### src/rtl/rx_payload_deq_arb_if.sv
`default_nettype none

`ifndef FLOW_ID_W
`define FLOW_ID_W 8
`endif
`ifndef PAYLOAD_ENTRY_W
`define PAYLOAD_ENTRY_W 32
`endif

// ============================================================================
// Module   : rx_payload_deq_arb_if
// Purpose  : Request/response link between the payload-read arbiter and the
//            RX payload dequeue pipeline.
// Signals  : read_payload_req_val/flowid/rdy   - request channel (arb -> pipe)
//            read_payload_resp_val/is_empty/entry/rdy - response channel
//                                               (pipe -> arb), in request order
// Modports : master - arbiter side; slave - dequeue pipeline side
// Revision : 1.0 - initial release
// ============================================================================
interface rx_payload_deq_arb_if;

  logic                        read_payload_req_val;
  logic [`FLOW_ID_W-1:0]       read_payload_req_flowid;
  logic                        read_payload_req_rdy;

  logic                        read_payload_resp_val;
  logic                        read_payload_resp_is_empty;
  logic [`PAYLOAD_ENTRY_W-1:0] read_payload_resp_entry;
  logic                        read_payload_resp_rdy;

  modport master (
    output read_payload_req_val,
    output read_payload_req_flowid,
    input  read_payload_req_rdy,
    input  read_payload_resp_val,
    input  read_payload_resp_is_empty,
    input  read_payload_resp_entry,
    output read_payload_resp_rdy
  );

  modport slave (
    input  read_payload_req_val,
    input  read_payload_req_flowid,
    output read_payload_req_rdy,
    output read_payload_resp_val,
    output read_payload_resp_is_empty,
    output read_payload_resp_entry,
    input  read_payload_resp_rdy
  );

endinterface

`default_nettype wire

### src/rtl/rx_payload_deq_arb.sv
`default_nettype none

`ifndef FLOW_ID_W
`define FLOW_ID_W 8
`endif
`ifndef PAYLOAD_ENTRY_W
`define PAYLOAD_ENTRY_W 32
`endif

// ============================================================================
// Module   : rx_payload_deq_arb
// Purpose  : Round-robin arbiter that shares one RX payload dequeue pipeline
//            among NUM_REQ requesters. Granted requester indices are kept in
//            a small tag FIFO so the in-order responses can be steered back
//            to the requester that issued them. No cycles are added on either
//            path; one request and one response can complete every cycle.
// Ports    : clk           - clock, all state on rising edge
//            rst           - asynchronous reset, active low
//            req_val       - per-requester request valid
//            req_flowid    - packed flow IDs, requester i in slice i
//            req_rdy       - per-requester request accepted
//            resp_val      - per-requester response valid (one-hot or zero)
//            resp_is_empty - shared queue-was-empty flag for the response
//            resp_entry    - shared payload entry for the response
//            resp_rdy      - per-requester response ready
//            rp            - link to the dequeue pipeline (master side)
// Revision : 1.0 - initial release
// ============================================================================
module rx_payload_deq_arb #(
  parameter int NUM_REQ   = 4,
  parameter int TAG_DEPTH = 4
) (
  input  logic                             clk,
  input  logic                             rst,
  input  logic [NUM_REQ-1:0]               req_val,
  input  logic [NUM_REQ*`FLOW_ID_W-1:0]    req_flowid,
  output logic [NUM_REQ-1:0]               req_rdy,
  output logic [NUM_REQ-1:0]               resp_val,
  output logic                             resp_is_empty,
  output logic [`PAYLOAD_ENTRY_W-1:0]      resp_entry,
  input  logic [NUM_REQ-1:0]               resp_rdy,
  rx_payload_deq_arb_if.master             rp
);

  localparam int c_REQ_IDX_W = (NUM_REQ > 1) ? $clog2(NUM_REQ) : 1;
  localparam int c_TAG_PTR_W = $clog2(TAG_DEPTH);
  localparam int c_CNT_W     = c_TAG_PTR_W + 1;

  // --------------------------------------------------------------------------
  // State
  // --------------------------------------------------------------------------
  logic [c_REQ_IDX_W-1:0] r_rr_ptr;
  logic [c_REQ_IDX_W-1:0] r_tag_mem [TAG_DEPTH];
  logic [c_TAG_PTR_W-1:0] r_wr_ptr;
  logic [c_TAG_PTR_W-1:0] r_rd_ptr;
  logic [c_CNT_W-1:0]     r_count;

  // --------------------------------------------------------------------------
  // Combinational signals
  // --------------------------------------------------------------------------
  logic [`FLOW_ID_W-1:0]  w_flowid [NUM_REQ];
  logic                   w_any;
  logic [c_REQ_IDX_W-1:0] w_grant_idx;
  logic [NUM_REQ-1:0]     w_grant;
  logic [c_REQ_IDX_W-1:0] w_rr_next;
  logic                   w_tag_full;
  logic                   w_tag_empty;
  logic                   w_req_ok;
  logic                   w_resp_ok;
  logic                   w_push;
  logic                   w_pop;
  logic [c_REQ_IDX_W-1:0] w_head;

  // Unpack the flat flow-ID bus into one slot per requester.
  generate
    for (genvar gi = 0; gi < NUM_REQ; gi++) begin : g_flowid_unpack
      assign w_flowid[gi] = req_flowid[gi*`FLOW_ID_W +: `FLOW_ID_W];
    end
  endgenerate

  // --------------------------------------------------------------------------
  // Round-robin grant: scan from r_rr_ptr upward, wrapping at NUM_REQ-1.
  // The sum carries one extra bit so the wrap works for any NUM_REQ, not
  // only powers of two.
  // --------------------------------------------------------------------------
  always_comb begin : p_grant
    logic [c_REQ_IDX_W:0] w_sum;
    w_sum       = '0;
    w_any       = 1'b0;
    w_grant_idx = '0;
    for (int k = 0; k < NUM_REQ; k++) begin
      w_sum = {1'b0, r_rr_ptr} + (c_REQ_IDX_W+1)'(k);
      if (w_sum >= (c_REQ_IDX_W+1)'(NUM_REQ)) begin
        w_sum = w_sum - (c_REQ_IDX_W+1)'(NUM_REQ);
      end
      if (!w_any && req_val[w_sum[c_REQ_IDX_W-1:0]]) begin
        w_any       = 1'b1;
        w_grant_idx = w_sum[c_REQ_IDX_W-1:0];
      end
    end
  end

  assign w_grant   = w_any ? (NUM_REQ'(1) << w_grant_idx) : '0;
  assign w_rr_next = (w_grant_idx == c_REQ_IDX_W'(NUM_REQ-1)) ? '0
                                                              : w_grant_idx + 1'b1;

  // --------------------------------------------------------------------------
  // Tag FIFO status. Full is taken from the registered count only, so a pop
  // in the same cycle never lets a new request slip in while full.
  // --------------------------------------------------------------------------
  assign w_tag_full  = (r_count == c_CNT_W'(TAG_DEPTH));
  assign w_tag_empty = (r_count == '0);
  assign w_head      = r_tag_mem[r_rd_ptr];

  // rst is folded in so every handshake output drops the instant reset is
  // asserted, without waiting for the asynchronous clear to reach the flops.
  assign w_req_ok  = rst & ~w_tag_full;
  assign w_resp_ok = rst & ~w_tag_empty;

  // --------------------------------------------------------------------------
  // Request path
  // --------------------------------------------------------------------------
  assign rp.read_payload_req_val    = w_req_ok & w_any;
  assign rp.read_payload_req_flowid = w_any ? w_flowid[w_grant_idx] : '0;
  assign req_rdy                    = w_grant & {NUM_REQ{w_req_ok & rp.read_payload_req_rdy}};
  assign w_push                     = rp.read_payload_req_val & rp.read_payload_req_rdy;

  // --------------------------------------------------------------------------
  // Response path: steered to the requester at the tag FIFO head. A stalled
  // head requester stalls the pipeline, keeping responses strictly in order.
  // --------------------------------------------------------------------------
  assign resp_val = (w_resp_ok & rp.read_payload_resp_val) ? (NUM_REQ'(1) << w_head) : '0;
  assign rp.read_payload_resp_rdy = w_resp_ok & resp_rdy[w_head];
  assign resp_is_empty            = rp.read_payload_resp_is_empty;
  assign resp_entry               = rp.read_payload_resp_entry;
  assign w_pop                    = rp.read_payload_resp_val & rp.read_payload_resp_rdy;

  // --------------------------------------------------------------------------
  // Round-robin pointer: advances past the winner only on an accepted request.
  // --------------------------------------------------------------------------
  always_ff @(posedge clk or negedge rst) begin
    if (!rst) begin
      r_rr_ptr <= '0;
    end else if (w_push) begin
      r_rr_ptr <= w_rr_next;
    end
  end

  // --------------------------------------------------------------------------
  // Tag FIFO storage and pointers. Power-of-two depth lets the pointers wrap
  // naturally; the count is one bit wider to distinguish full from empty.
  // --------------------------------------------------------------------------
  always_ff @(posedge clk or negedge rst) begin
    if (!rst) begin
      r_wr_ptr <= '0;
      r_rd_ptr <= '0;
      r_count  <= '0;
      for (int i = 0; i < TAG_DEPTH; i++) begin
        r_tag_mem[i] <= '0;
      end
    end else begin
      if (w_push) begin
        r_tag_mem[r_wr_ptr] <= w_grant_idx;
        r_wr_ptr            <= r_wr_ptr + 1'b1;
      end
      if (w_pop) begin
        r_rd_ptr <= r_rd_ptr + 1'b1;
      end
      unique case ({w_push, w_pop})
        2'b10:   r_count <= r_count + 1'b1;
        2'b01:   r_count <= r_count - 1'b1;
        default: r_count <= r_count;
      endcase
    end
  end

endmodule

`default_nettype wire

### src/flat_wrapper.sv
// flat-port wrapper written by rule: the top's interface ports become plain ports
module rx_payload_deq_arb_flat 
#(
  parameter int NUM_REQ   = 4,
  parameter int TAG_DEPTH = 4
)
  (clk, rst, req_val, req_flowid, req_rdy, resp_val, resp_is_empty, resp_entry, resp_rdy, rp_read_payload_req_val, rp_read_payload_req_flowid, rp_read_payload_req_rdy, rp_read_payload_resp_val, rp_read_payload_resp_is_empty, rp_read_payload_resp_entry, rp_read_payload_resp_rdy);
  rx_payload_deq_arb_if rp_i ();
  input  logic clk;
  input  logic rst;
  input  logic [NUM_REQ-1:0] req_val;
  input  logic [NUM_REQ*`FLOW_ID_W-1:0] req_flowid;
  output logic [NUM_REQ-1:0] req_rdy;
  output logic [NUM_REQ-1:0] resp_val;
  output logic resp_is_empty;
  output logic [`PAYLOAD_ENTRY_W-1:0] resp_entry;
  input  logic [NUM_REQ-1:0] resp_rdy;
  output wire logic [$bits(rp_i.read_payload_req_val)-1:0] rp_read_payload_req_val;
  output wire logic [$bits(rp_i.read_payload_req_flowid)-1:0] rp_read_payload_req_flowid;
  input wire logic [$bits(rp_i.read_payload_req_rdy)-1:0] rp_read_payload_req_rdy;
  input wire logic [$bits(rp_i.read_payload_resp_val)-1:0] rp_read_payload_resp_val;
  input wire logic [$bits(rp_i.read_payload_resp_is_empty)-1:0] rp_read_payload_resp_is_empty;
  input wire logic [$bits(rp_i.read_payload_resp_entry)-1:0] rp_read_payload_resp_entry;
  output wire logic [$bits(rp_i.read_payload_resp_rdy)-1:0] rp_read_payload_resp_rdy;
  assign rp_read_payload_req_val = rp_i.read_payload_req_val;
  assign rp_read_payload_req_flowid = rp_i.read_payload_req_flowid;
  assign rp_i.read_payload_req_rdy = rp_read_payload_req_rdy;
  assign rp_i.read_payload_resp_val = rp_read_payload_resp_val;
  assign rp_i.read_payload_resp_is_empty = rp_read_payload_resp_is_empty;
  assign rp_i.read_payload_resp_entry = rp_read_payload_resp_entry;
  assign rp_read_payload_resp_rdy = rp_i.read_payload_resp_rdy;
  rx_payload_deq_arb #(.NUM_REQ(NUM_REQ), .TAG_DEPTH(TAG_DEPTH)) u_core (.clk(clk), .rst(rst), .req_val(req_val), .req_flowid(req_flowid), .req_rdy(req_rdy), .resp_val(resp_val), .resp_is_empty(resp_is_empty), .resp_entry(resp_entry), .resp_rdy(resp_rdy), .rp(rp_i));
endmodule
### config.mk
export PLATFORM = asap7
export DESIGN_NAME = rx_payload_deq_arb_flat
export DESIGN_NICKNAME = d
export VERILOG_FILES = /design/src/rtl/rx_payload_deq_arb_if.sv /design/src/rtl/rx_payload_deq_arb.sv /design/src/flat_wrapper.sv
export SDC_FILE = /design/constraint.sdc
export NUM_CORES = 1
export LEC_CHECK = 0
export BUFFER_PORTS_ARGS = -buffer_cell BUFx2_ASAP7_75t_R
export CELL_PAD_IN_SITES_DETAIL_PLACEMENT = 1
export CELL_PAD_IN_SITES_GLOBAL_PLACEMENT = 1
export CORE_UTILIZATION = 31
export CORNER = BC
export CTS_BUF_LIST = BUFx4_ASAP7_75t_R BUFx8_ASAP7_75t_R
export CTS_CLUSTER_DIAMETER = 40
export DETAILED_ROUTE_END_ITERATION = 7
export PLACE_DENSITY_LB_ADDON = 0.1
export SLEW_MARGIN = 0
export SYNTH_ARGS = -nofsm -noshare
export SYNTH_HDL_FRONTEND = slang
export SYNTH_SLANG_ARGS = --single-unit
### constraint.sdc
# times in ps, capacitances in fF
create_clock -name clk -period 270 [get_ports clk]
set_input_delay 0 -clock clk [delete_from_list [all_inputs] [get_ports clk]]
set_output_delay 0 -clock clk [all_outputs]
set_load 2 [all_outputs]
==> results of run 1 <==
==> metrics by stage <==
stage          setup slack [ps]  hold WS (ps)  total power (uW)
2_1_floorplan              57.4         -16.9               695
3_3_place_gp               35.8        0.0412               764
3_5_place_dp               36.0        0.0412               764
4_1_cts                    5.26        0.0412               833
5_1_grt                    2.76        0.0467               867
6_report                   13.2        0.0411               829
==> layout make-up <==
type	count	share of cell area, %
sequential	17	22.4
tie	17	2.58
multi-input combinational	136	47.8
inverter	12	1.82
clock buffer	4	1.42
tap	64	6.48
timing repair buffer	68	17.6
==> routing by layer <==
| metal | up-vias | global-route usage, % | part of all wire [%] |
|---|---|---|---|
| M7 | - | 0 | 0 |
| M4 | 70 | 3.89 | 14 |
| M6 | 0 | 0.458 | 0.19 |
| M3 | 94 | 10.6 | 41 |
| M2 | 920 | 12.0 | 39 |
| M1 | 736 | - | - |
| M5 | 16 | 2.22 | 5.1 |
==> flip-flops by register name, summed over array words and instances (netlist names) <==
register	flops
u_core.r_rd_ptr	2
u_core.r_rr_ptr	2
u_core.r_count	3
u_core.r_wr_ptr	2
u_core.r_tag_mem	8
==> power groups by stage <==
| stage | Sequential (uW) | Combinational [uW] | Clock (uW) |
|---|---|---|---|
| 2_1_floorplan | 220 | 475 | 0 |
| 3_3_place_gp | 235 | 530 | 0 |
| 3_5_place_dp | 235 | 529 | 0 |
| 4_1_cts | 232 | 533 | 68.0 |
| 5_1_grt | 237 | 560 | 71.3 |
| 6_report | 231 | 531 | 66.9 |
==> worst reg2reg max path: stages, from the launching register on <==
cell and delay, ps:
DFFASRHQNx1_ASAP7_75t_R 69, NAND2x1_ASAP7_75t_R 10, OA211x2_ASAP7_75t_R 31, NOR2x1_ASAP7_75t_R 22
AOI21x1_ASAP7_75t_R 20, OA221x2_ASAP7_75t_R 34, AO32x1_ASAP7_75t_R 26, XNOR2x1_ASAP7_75t_R 10
==> kinds of logic (layout without fill, tap and decap cells) <==
logic type	count (synthesis)	after routing	share of synthesized area, %
XOR/XNOR	9	9	6.17
AND/OR/NAND/NOR	76	76	28.3
flip-flops	17	17	27.0
other	1	17	0.183
buffers and inverters	53	84	15.3
AO/OA/AOI/OAI	51	51	23.1
==> how the worst max path moves through the flow <==
stage	from	to	slack [ps]	cells past startpoint
floorplan	u_core.r_rd_ptr[0]$_DFFE_PN0P_	u_core.r_count[2]$_DFFE_PN0P_	57	8
global placement	u_core.r_rd_ptr[0]$_DFFE_PN0P_	u_core.r_count[2]$_DFFE_PN0P_	36	7
detailed placement	u_core.r_rd_ptr[0]$_DFFE_PN0P_	u_core.r_count[2]$_DFFE_PN0P_	36	7
CTS	u_core.r_rr_ptr[1]$_DFFE_PN0P_	rp_read_payload_req_flowid[0]	5	8
global route	u_core.r_rr_ptr[1]$_DFFE_PN0P_	rp_read_payload_req_flowid[4]	3	8
finish	u_core.r_rr_ptr[1]$_DFFE_PN0P_	rp_read_payload_req_flowid[0]	13	8
==> repair_timing <==
action / 4_1_cts / 5_1_grt
endpoints found under the hold margin: 19 / 0
setup endpoints to repair: 8 / 8
resized for setup: 1 / 1
setup buffers: 0 / 1
hold buffers: 4 / 0
pin swaps: 0 / 1
==> cell usage in the layout (no fill, tap or decap), types with 2 or more instances in the layout <==
| cell | count |
|---|---|
| AND2x2_ASAP7_75t_R | 27 |
| OR2x2_ASAP7_75t_R | 2 |
| XNOR2x2_ASAP7_75t_R | 7 |
| INVx1_ASAP7_75t_R | 12 |
| TIEHIx1_ASAP7_75t_R | 17 |
| AO32x1_ASAP7_75t_R | 2 |
| XNOR2x1_ASAP7_75t_R | 2 |
| AOI21x1_ASAP7_75t_R | 4 |
| BUFx3_ASAP7_75t_R | 2 |
| NOR2x1_ASAP7_75t_R | 15 |
| OR3x1_ASAP7_75t_R | 9 |
| BUFx2_ASAP7_75t_R | 65 |
| BUFx4_ASAP7_75t_R | 4 |
| AO21x1_ASAP7_75t_R | 20 |
| NAND2x1_ASAP7_75t_R | 11 |
| OA21x2_ASAP7_75t_R | 4 |
| AND3x1_ASAP7_75t_R | 9 |
| OA211x2_ASAP7_75t_R | 13 |
| DFFASRHQNx1_ASAP7_75t_R | 17 |
==> results.txt, run 1 <==
- Number of hold violations in the final report: 0
- Via-to-Cell Ratio: 5.77
- Worst R2R Path Depth: 7
* Total routing usage reported by global routing: 5.86%
- Sequential cell area fraction in the yosys report: 27.0%
- Level count of the clock H-tree: 1
* Starting utilization of the core area: 31.6%
- After floorplanning, the core was divided into 32 placement rows.
- Once detailed placement completed, the half-perimeter wirelength came to 416 um.
* Flip-flop and latch count after synthesis: 17
- In this run the vertical extent of the chip is 10.8 um.
- The tool flagged a number of max-cap violations equal to 0.
- On the critical path, the stage with the largest delay is an instance of DFFASRHQNx1_ASAP7_75t_R.
- Among all flip-flop cells after synthesis, the most frequent one is DFFASRHQNx1_ASAP7_75t_R.
* Post-Route Utilization: 38.1%
- In the final layout, the multi-input gates occupy 13.8 um2.
- DIE AREA: 116 um2
- After routing the design area is 28.8 um2.
- Sorting the synthesized cells by how often they occur yields 39 x BUFx2_ASAP7_75t_R, 27 x AND2x2_ASAP7_75t_R, 21 x AO21x1_ASAP7_75t_R, 17 x DFFASRHQNx1_ASAP7_75t_R, 15 x NOR2x1_ASAP7_75t_R.
* Type of the setup path with the least slack: flop to primary output
- Endpoint kind of the worst setup timing path: primary output
- Terminating pin of the worst hold path: resp_entry[27]
- For this run, asynchronously set or reset flops after synthesis account for 100%.
- The tree is rooted in a BUFx4_ASAP7_75t_R.
- The max-slew violation count came to 0.
* Capture point of the worst reg-to-reg path: u_core.r_count[2]$_DFFE_PN0P_
- The run finished with clean final reports.
- Pwr per Cell Area: 28800 mW/mm2
- Clock skew on the completed layout was measured at 1.46 ps.
- In the final routing, the length of wire on M2 measures 206 um.
- Setup repair after global routing left no endpoint under its margin.
- Switching Fraction: 40.6%
- Final cycle utilization of the critical path: 95.1%
- Cell variety after synth: 27
* Peak per-stage delay on the critical path: 54 ps
- Req. time, crit path: 270 ps
- Entering global routing, the biggest net connects 18 pins.
* Routed WL per cell: 1.66 um
- Via count of the first global-routing pass: 1861
- Number of inserted diodes: 0
- Registers are responsible for 27.9% of the overall power.
* Tightest slew margin relative to the limit: 78.5%
- The area growth from synthesis to layout is 20.6%.
- Startpoint of the tightest hold check path: rp_read_payload_resp_entry[27]
* Worst hold path class: input port to primary output
* Dominant cell by count in the synthesized netlist: BUFx2_ASAP7_75t_R
- Depth of the worst hold-timing path: 0
* Source of the worst register-to-register timing path: u_core.r_rd_ptr[0]$_DFFE_PN0P_
- Biggest area contributors in the synthesized netlist: DFFASRHQNx1_ASAP7_75t_R 27%, BUFx2_ASAP7_75t_R 12%, AND2x2_ASAP7_75t_R 9.9%
* Final layout net count: 332
- At the pin with the least slew margin, the transition time is 68.9 ps.
- Kind of start point of the critical path: flop
- Instance count of the mapped netlist: 207
- Setup tns final: 0 ps
- Fraction of layout cells with a size suffix above 1: 51.6%
* CP delay by family, top: compound AO/OA/AOI/OAI gates
- Number of buffers inserted during clock tree synthesis: 3
- Wire length of the first global-routing pass: 856 um
* Final instance count without filler cells: 318
* Cell chain of the critical path: INVx1 > AOI21x1 > OAI21x1 > AO22x2 > AND2x2 > OR3x1 > OA211x2 > BUFx2
- Detailed-routing iteration count for the pre-antenna-repair pass: 2
- Number of endpoints failing setup at the final stage: 0
* Worst VDD drop: 4.69 mV
- In this run the biggest area consumer among cell types represents 27.0% of the synthesized area.
* Total M4 wirelength after detailed routing: 75 um
- Clock-pin slew reported for the worst setup and hold paths after clock tree synthesis: 15 ps
- Area taken by flip-flops and latches: 6.44 um2
- Switching power total: 337 uW
- The clock period could shrink to 257 ps.
* Antenna-violating nets left: 0
* R2R Setup Slk: 37 ps
- The critical path contains buffers and inverters numbering 2 combined.
- Die span in x: 10.8 um
* F_max: 3890 MHz
- DRC violation total after the first TritonRoute iteration: 16
- Total leakage power: 0.0160 uW
* Insertion delay of the later-clocked pin in the worst-skew pair: 38 ps
- Clk sinks: 17
* Clock tree from TritonCTS: built
- Via count: 1836
- During I/O placement, the number of pins put on the boundary was 128.
* Number of synthesis warnings: 1
- Top fanout value on the critical path: 17
- Internal power component: 492 uW
- The clock network burns 8.1% of the power.
- The longest clock path from root to sink contains 2 buffers.
- The layout has 516 filler cells.
- Total congestion overflow: 0
- Residual DRC count: 0
* Placement-stage cell area: 27.9 um2
* Standard cell core area: 75.6 um2
- The congestion estimate from routability-driven global placement came to 0.535.
- Area leader, netlist: DFFASRHQNx1_ASAP7_75t_R
* Arrival time at the worst endpoint: 257 ps
* Count of input and output buffers: 61
* M3 wire len: 215 um
* Total placed cells including tap cells: 309
* Syn Area/Cell: 0.115 um2
- Syn Std Cell Area: 23.9 um2
- Total wire length after detailed routing: 527 um
- Combinational logic is responsible for 64.0% of the overall power.
(Power assumes the default switching activity.)
==> run 2: changes to the inputs <==
--- a/config.mk
+++ b/config.mk
@@ -5,7 +5,9 @@
 export SDC_FILE = /design/constraint.sdc
 export NUM_CORES = 1
 export LEC_CHECK = 0
+export ABC_CLOCK_PERIOD_IN_PS = 270
 export BUFFER_PORTS_ARGS = -buffer_cell BUFx2_ASAP7_75t_R
+export CAP_MARGIN = 10
 export CELL_PAD_IN_SITES_DETAIL_PLACEMENT = 1
 export CELL_PAD_IN_SITES_GLOBAL_PLACEMENT = 1
 export CORE_UTILIZATION = 31
@@ -14,6 +16,7 @@
 export CTS_CLUSTER_DIAMETER = 40
 export DETAILED_ROUTE_END_ITERATION = 7
 export PLACE_DENSITY_LB_ADDON = 0.1
+export REMOVE_ABC_BUFFERS = 1
 export SLEW_MARGIN = 0
 export SYNTH_ARGS = -nofsm -noshare
 export SYNTH_HDL_FRONTEND = slang
==> results.txt, run 2 (synthesis gave the netlist of run 1 again) <==
- The flow ran to the end, and the final reports show no timing, DRC or antenna violations.
* Number of slew-limit violations in the final report: 0
* Worst hold path class: input port to primary output
- Residual DRC count: 0
- Across the routed clock network, the largest skew measured is 2.09 ps.
- Final weighted congestion of routability-driven global placement: 0.530
- The count of cells in the finished layout, fillers not included, comes to 318.
* Die span in x: 10.8 um
- Insertion delay of the later-clocked pin in the worst-skew pair: 38 ps
- In this run the number of H-tree levels came out at 1.
* Number of buffers inserted during clock tree synthesis: 3
* Via count: 1909
- The largest registers in the layout are u_core.r_tag_mem x8, u_core.r_count x3.
- Fraction of power consumed by the clock network: 7.2%
* Total congestion overflow: 0
- Routed WL per cell: 2.15 um
* Total placed cells including tap cells: 309
- The finished cells cover 28.8 um2.
- Worst VDD drop: 3.92 mV
- Commonest cells after routing, fill and taps aside: 65 x BUFx2_ASAP7_75t_R, 27 x AND2x2_ASAP7_75t_R, 21 x AO21x1_ASAP7_75t_R, 17 x DFFASRHQNx1_ASAP7_75t_R, 17 x TIEHIx1_ASAP7_75t_R
* Fraction of layout cells with a size suffix above 1: 51.2%
* Cell chain of the critical path: INVx1 > AO32x1 > AO21x1 > OR3x1 > OA211x2 > BUFx2
* Starting utilization of the core area: 31.6%
* Largest net degree at the start of global routing: 19
- CP delay by family, top: compound AO/OA/AOI/OAI gates
- Setup slack on the worst reg-to-reg path comes out at 32 ps.
- Clock tree from TritonCTS: built
- Using the TritonRoute via totals, the vias-per-cell ratio works out to 6.00.
* Setup slack after placement: 35.0 ps
- From bottom edge to top edge, the die measures 10.8 um.
* Type of the setup path with the least slack: flop to primary output
- For this design, the slowest cell found on the critical path is DFFASRHQNx1_ASAP7_75t_R.
- Largest reg by FF count: u_core.r_tag_mem
* Peak per-stage delay on the critical path: 54 ps
- Pwr per Cell Area: 28600 mW/mm2
- In this run the remaining antenna-violating nets after routing total 0.
- STA puts the critical path data required time at 270 ps.
* Wire length of the first global-routing pass: 1.03 mm
- F_max: 3870 MHz
* Number of inserted diodes: 0
- Clock-pin slew was measured on the worst setup and hold paths at 15 ps.
* Arrival time at the worst endpoint: 258 ps
- Row cnt: 32
- In this run, flip-flops and latches consume 28.1% of the power.
- Setup repair after global routing left no endpoint under its margin.
- The floorplan step defined a die boundary enclosing 116 um2.
- Dividing the final minimum period by the clock period gives 95.7%.
* Worst slew pin tran: 76.0 ps
- Detailed-routing iteration count for the pre-antenna-repair pass: 2
* Total routing usage reported by global routing: 7.41%
- Total of max-cap violations: 0
- Setup tns final: 0 ps
- From synthesis to final layout, the design area changed by 20.4%.
- Internal power component: 484 uW
* Number of hold violations in the final report: 0
- Endpoint kind of the worst setup timing path: primary output
* Switching Fraction: 41.2%
- Together, buffers and inverters on the worst path number 2.
- Setup violations remaining at the end of the flow were counted as 0.
- Once detailed placement completed, the half-perimeter wirelength came to 554 um.
* Standard cell core area: 75.6 um2
- Min Tclk post-route: 258 ps
- Maximum clock path buffer count: 2
- After detailed routing, the total wire length is 684 um.
- The register with the most flip-flops in the layout has 8 of them.
* Clock tree root buffer cell: BUFx4_ASAP7_75t_R
- Clk sinks: 17
- In the post-route analysis, the smallest setup slack over all paths is 11.7 ps.
- Measured against its own limit, the worst slew margin works out to 76.3%.
- Via count of the first global-routing pass: 1961
- 128 I/O pins were placed.
* Switching power total: 339 uW
- Top fanout value on the critical path: 13
* Total leakage power: 0.0159 uW
- Final layout net count: 332
* Placement-stage cell area: 27.9 um2
- DRC violation total after the first TritonRoute iteration: 54
- In this run the tool buffered the top-level ports with 61 buffer cells.
- Leaving out fill and tap cells, the most frequent cell in the layout is BUFx2_ASAP7_75t_R.
* Kind of start point of the critical path: flop
- Combinational power share: 64.7%
## run 2: cell count changes in the layout (fill, tap and decap cells not counted)
cell	before	now
AO21x1_ASAP7_75t_R	20	21
AO21x2_ASAP7_75t_R	1	0
BUFx4_ASAP7_75t_R	4	3
INVx2_ASAP7_75t_R	0	1
## run 2: layer usage
layer	GRT usage (%)	wire length, um	vias up
M7	0	0	-
M6	6.93	65	6
M5	2.41	44	36
M4	4.88	89	61
M3	11.6	249	111
M2	14.1	235	958
M1	-	-	737
## run 2: layout make-up
class                      count  area, um2
clock buffer                   3      0.306
clock inverter                 1     0.0583
fill                         515       46.8
inverter                      12      0.525
multi-input combinational    136       13.7
sequential                    17       6.44
tap                           64       1.87
tie                           17      0.744
timing repair buffer          68       5.06
## run 2: final timing paths
check	from	end	cells after the start
worst min register to register	u_core.r_count[2]$_DFFE_PN0P_	u_core.r_count[2]$_DFFE_PN0P_	1
worst max-delay path	u_core.r_rr_ptr[1]$_DFFE_PN0P_	rp_read_payload_req_flowid[6]	6
worst max register to register	u_core.r_rd_ptr[0]$_DFFE_PN0P_	u_core.r_count[2]$_DFFE_PN0P_	7
min in group asynchronous	rst	u_core.r_count[2]$_DFFE_PN0P_	4
worst min-delay path	rp_read_payload_resp_entry[5]	resp_entry[5]	0
max in group asynchronous	rst	u_core.r_wr_ptr[0]$_DFFE_PN0P_	4
## run 2: what timing repair did
action | in CTS | in global routing
pin swaps | 0 | 1
gates cloned | 0 | 0
endpoints found under the hold margin | 19 | 0
setup buffers | 0 | 1
gates resized for setup | 1 | 0
endpoints found under the setup margin | 8 | 8
hold buffers | 4 | 0
## run 2: per-stage QoR
stage	hold slack, ps	util [%]	total power, uW
global placement	0.0688	37.0	765
CTS	0.0688	37.8	829
floorplan	-16.9	-	656
detailed placement	0.0688	37.0	767
finish	0.0578	38.0	823
global route	0.0563	38.0	861
## run 2: worst reg2reg max path, stage delays in order, from the launching register on
cell and delay [ps]:
DFFASRHQNx1_ASAP7_75t_R 69, NAND2x1_ASAP7_75t_R 11, OA211x2_ASAP7_75t_R 31, NOR2x1_ASAP7_75t_R 23
AOI21x1_ASAP7_75t_R 21, OA221x2_ASAP7_75t_R 34, AO32x1_ASAP7_75t_R 27, XNOR2x1_ASAP7_75t_R 10
## run 2: power groups by stage
stage | logic [uW] | registers [uW] | clock network [uW]
final | 533 | 232 | 59.0
after detailed placement | 532 | 235 | 0
after floorplan | 429 | 228 | 0
after global routing | 561 | 237 | 63.2
after CTS | 535 | 232 | 61.3
after global placement | 530 | 235 | 0
==> run 3: changes to the inputs <==
--- a/config.mk
+++ b/config.mk
@@ -10,11 +10,13 @@
 export CAP_MARGIN = 10
 export CELL_PAD_IN_SITES_DETAIL_PLACEMENT = 1
 export CELL_PAD_IN_SITES_GLOBAL_PLACEMENT = 1
+export CORE_MARGIN = 1
 export CORE_UTILIZATION = 31
 export CORNER = BC
 export CTS_BUF_LIST = BUFx4_ASAP7_75t_R BUFx8_ASAP7_75t_R
 export CTS_CLUSTER_DIAMETER = 40
 export DETAILED_ROUTE_END_ITERATION = 7
+export HOLD_SLACK_MARGIN = 12.0
 export PLACE_DENSITY_LB_ADDON = 0.1
 export REMOVE_ABC_BUFFERS = 1
 export SLEW_MARGIN = 0
==> constraint.sdc (replaced) <==
# times in ps, capacitances in fF
create_clock -name clk -period 270 [get_ports clk]
set_input_delay 27 -clock clk [delete_from_list [all_inputs] [get_ports clk]]
set_output_delay 27 -clock clk [all_outputs]
set_load 2 [all_outputs]
==> results.txt, run 3 (synthesis gave the netlist of run 1 again) <==
- The flow ran to the end, and the final reports show no timing, DRC or antenna violations.
* Type of the setup path with the least slack: flop to primary output
- Via-to-Cell Ratio: 6.05
- For this block, the via count after detailed routing is 1983.
- Crit-path slowest cell: DFFASRHQNx1_ASAP7_75t_R
- Via count of the first global-routing pass: 2000
* Largest reg by FF count: u_core.r_tag_mem
* Total congestion overflow: 0
- Setup repair after global routing left no endpoint under its margin.
- Number of slew-limit violations in the final report: 0
- Final instance count without filler cells: 328
- Routability-driven placement finished with a final weighted congestion of 0.527.
- The register with the most flip-flops in the layout has 8 of them.
- TritonCTS built the clock tree.
- STA classifies the critical path startpoint as a flop.
- The die is 10.8 um wide.
- DIE AREA: 116 um2
- Final layout net count: 342
- Number of endpoints failing setup at the final stage: 0
- After detailed routing, the average wire length per cell comes to 2.19 um.
- In this run the clock root is driven by a BUFx4_ASAP7_75t_R.
- Walking the worst path, the cells encountered are BUFx3 > AO21x1 > AO32x1 > AO21x2 > OR3x1 > OA211x2 > BUFx2.
- Endpoint kind of the worst setup timing path: primary output
- Peak per-stage delay on the critical path: 44 ps
- Clock-pin slew was measured on the worst setup and hold paths at 15 ps.
- On the critical path the largest part of the delay comes from compound AO/OA/AOI/OAI gates.
* Arrival time at the worst endpoint: 236 ps
- During placement, the flow inserted port buffers numbering 61.
- Commonest cells after routing, fill and taps aside: 63 x BUFx2_ASAP7_75t_R, 27 x AND2x2_ASAP7_75t_R, 20 x AO21x1_ASAP7_75t_R, 17 x DFFASRHQNx1_ASAP7_75t_R, 17 x TIEHIx1_ASAP7_75t_R
- Tightest slew margin relative to the limit: 77.8%
- Residual DRC count: 0
* Total of max-cap violations: 0
* Min Tclk post-route: 263 ps
* Final Total Pwr: 874 uW
- Worst slew pin tran: 71.1 ps
- DP Wirelength: 552 um
* Total routing usage reported by global routing: 7.34%
- The clock arrives with 2.31 ps of skew.
* Biggest registers after layout: u_core.r_tag_mem x8, u_core.r_count x3
* Level count of the clock H-tree: 1
- The number of antenna diodes in the final layout is 0.
- Worst hold path class: input port to flop
- Antenna-violating nets left: 0
- The area growth from synthesis to layout is 24.7%.
- Reg power frac: 24.8%
- Fill cells in the final layout number 533.
* Wire length of the first global-routing pass: 1.03 mm
- DRC violation total after the first TritonRoute iteration: 43
- Combinational power share: 68.3%
- Final cycle utilization of the critical path: 97.3%
- IR analysis of the VDD net gives a maximum drop of 4.24 mV.
- Starting utilization of the core area: 31.6%
- Internal power component: 521 uW
* F_max: 3810 MHz
* Leading cell type in the layout, fill and taps excluded: BUFx2_ASAP7_75t_R
- The clock passes through at most 2 buffers.
- Insertion delay of the later-clocked pin in the worst-skew pair: 39 ps
- Once placement completed, the tool counted placed cells totaling 310.
- Top fanout value on the critical path: 5
- For this design the ratio of total power to cell area is 29400 mW/mm2.
* Y dimension of the die: 10.8 um
* Largest net degree at the start of global routing: 18
* Ports: 128
- Total leakage power: 0.0167 uW
- STA puts the critical path data required time at 243 ps.
- Detailed-routing iteration count for the pre-antenna-repair pass: 3
- The critical path contains buffers and inverters numbering 2 combined.
- Switching Fraction: 40.4%
- Of the cells placed in the final design, the portion with a size suffix greater than 1 is 53.0%.
- Number of buffers inserted during clock tree synthesis: 3
- Switching power total: 354 uW
- Total wire length after detailed routing: 717 um
* Row cnt: 32
- Number of hold violations in the final report: 0
* Clk sinks: 17
- After floorplanning, the core was sized to cover 75.6 um2.
- Setup tns final: 0 ps
- The clock network burns 6.9% of the power.
-- run 3: cell types whose count changed in the layout (fill, tap and decap cells not counted), sizes merged --
cell,change
AO21,+1
AO22,+1
BUF,+8
-- run 3: per-stage QoR --
stage               util (%)  hold WS, ps  cell area [um2]  setup slack (ps)
detailed placement      37.1         36.6             28.0              25.2
floorplan                  -         10.1             21.4              36.4
finish                  39.4         17.9             29.8              7.40
global route            39.4         18.0             29.8              1.37
CTS                     38.6         16.9             29.1             0.456
global placement        37.1         36.1             28.0              25.8
-- run 3: metal layers --
layer | global-route usage [%] | wire [um] | vias to the layer above
M7 | 0 | 0 | -
M6 | 6.93 | 65 | 6
M5 | 2.07 | 38 | 36
M4 | 4.85 | 88 | 64
M3 | 11.4 | 259 | 116
M2 | 14.2 | 265 | 999
M1 | - | - | 762
-- run 3: path summary, 6_finish.rpt --
path,start,endpoint,slack [ps],depth (start not counted)
worst max register to register,u_core.r_rd_ptr[0]$_DFFE_PN0P_,u_core.r_count[2]$_DFFE_PN0P_,46,8
worst min register to register,u_core.r_count[2]$_DFFE_PN0P_,u_core.r_count[2]$_DFFE_PN0P_,42,1
min in group asynchronous,rst,u_core.r_count[2]$_DFFE_PN0P_,19,3
max in group asynchronous,rst,u_core.r_wr_ptr[0]$_DFFE_PN0P_,234,3
worst min-delay path,rp_read_payload_req_rdy,u_core.r_rr_ptr[1]$_DFFE_PN0P_,18,3
worst max-delay path,u_core.r_rr_ptr[1]$_DFFE_PN0P_,rp_read_payload_req_flowid[4],7,7
-- run 3: area by class of cell --
| class | instances | area [um2] | area share, % |
|---|---|---|---|
| tie cells | 17 | 0.744 | 2.50 |
| inverters | 12 | 0.525 | 1.76 |
| flip-flops and latches | 17 | 6.44 | 21.6 |
| repair buffers | 76 | 5.85 | 19.6 |
| well taps | 64 | 1.87 | 6.27 |
| clock buffers | 3 | 0.306 | 1.03 |
| multi-input cells | 138 | 14.0 | 47.0 |
| clock inverters | 1 | 0.0583 | 0.196 |
-- run 3: timing repair --
item | in CTS | in global routing
gates resized for setup | 2 | 1
cloned | 0 | 2
pin swaps | 1 | 1
endpoints found under the hold margin | 17 | 0
setup buffers | 6 | 4
hold buffers | 2 | 0
endpoints found under the setup margin | 8 | 9
-- run 3: worst register-to-register path: cells and delay by family, from the launching register on --
family,cells,stage delay (ps)
XOR/XNOR,1,10
AND/OR/NAND/NOR,2,30
buffers and inverters,1,17
AO/OA/AOI/OAI,4,110
flip-flops,1,43
-- run 3: power groups by stage --
| stage | clock (uW) | sequential, uW | combinational (uW) |
|---|---|---|---|
| after floorplan | 0 | 228 | 429 |
| after global placement | 0 | 232 | 536 |
| after detailed placement | 0 | 233 | 537 |
| after CTS | 61.9 | 227 | 566 |
| after global routing | 64.3 | 221 | 627 |
| final | 60.0 | 217 | 598 |
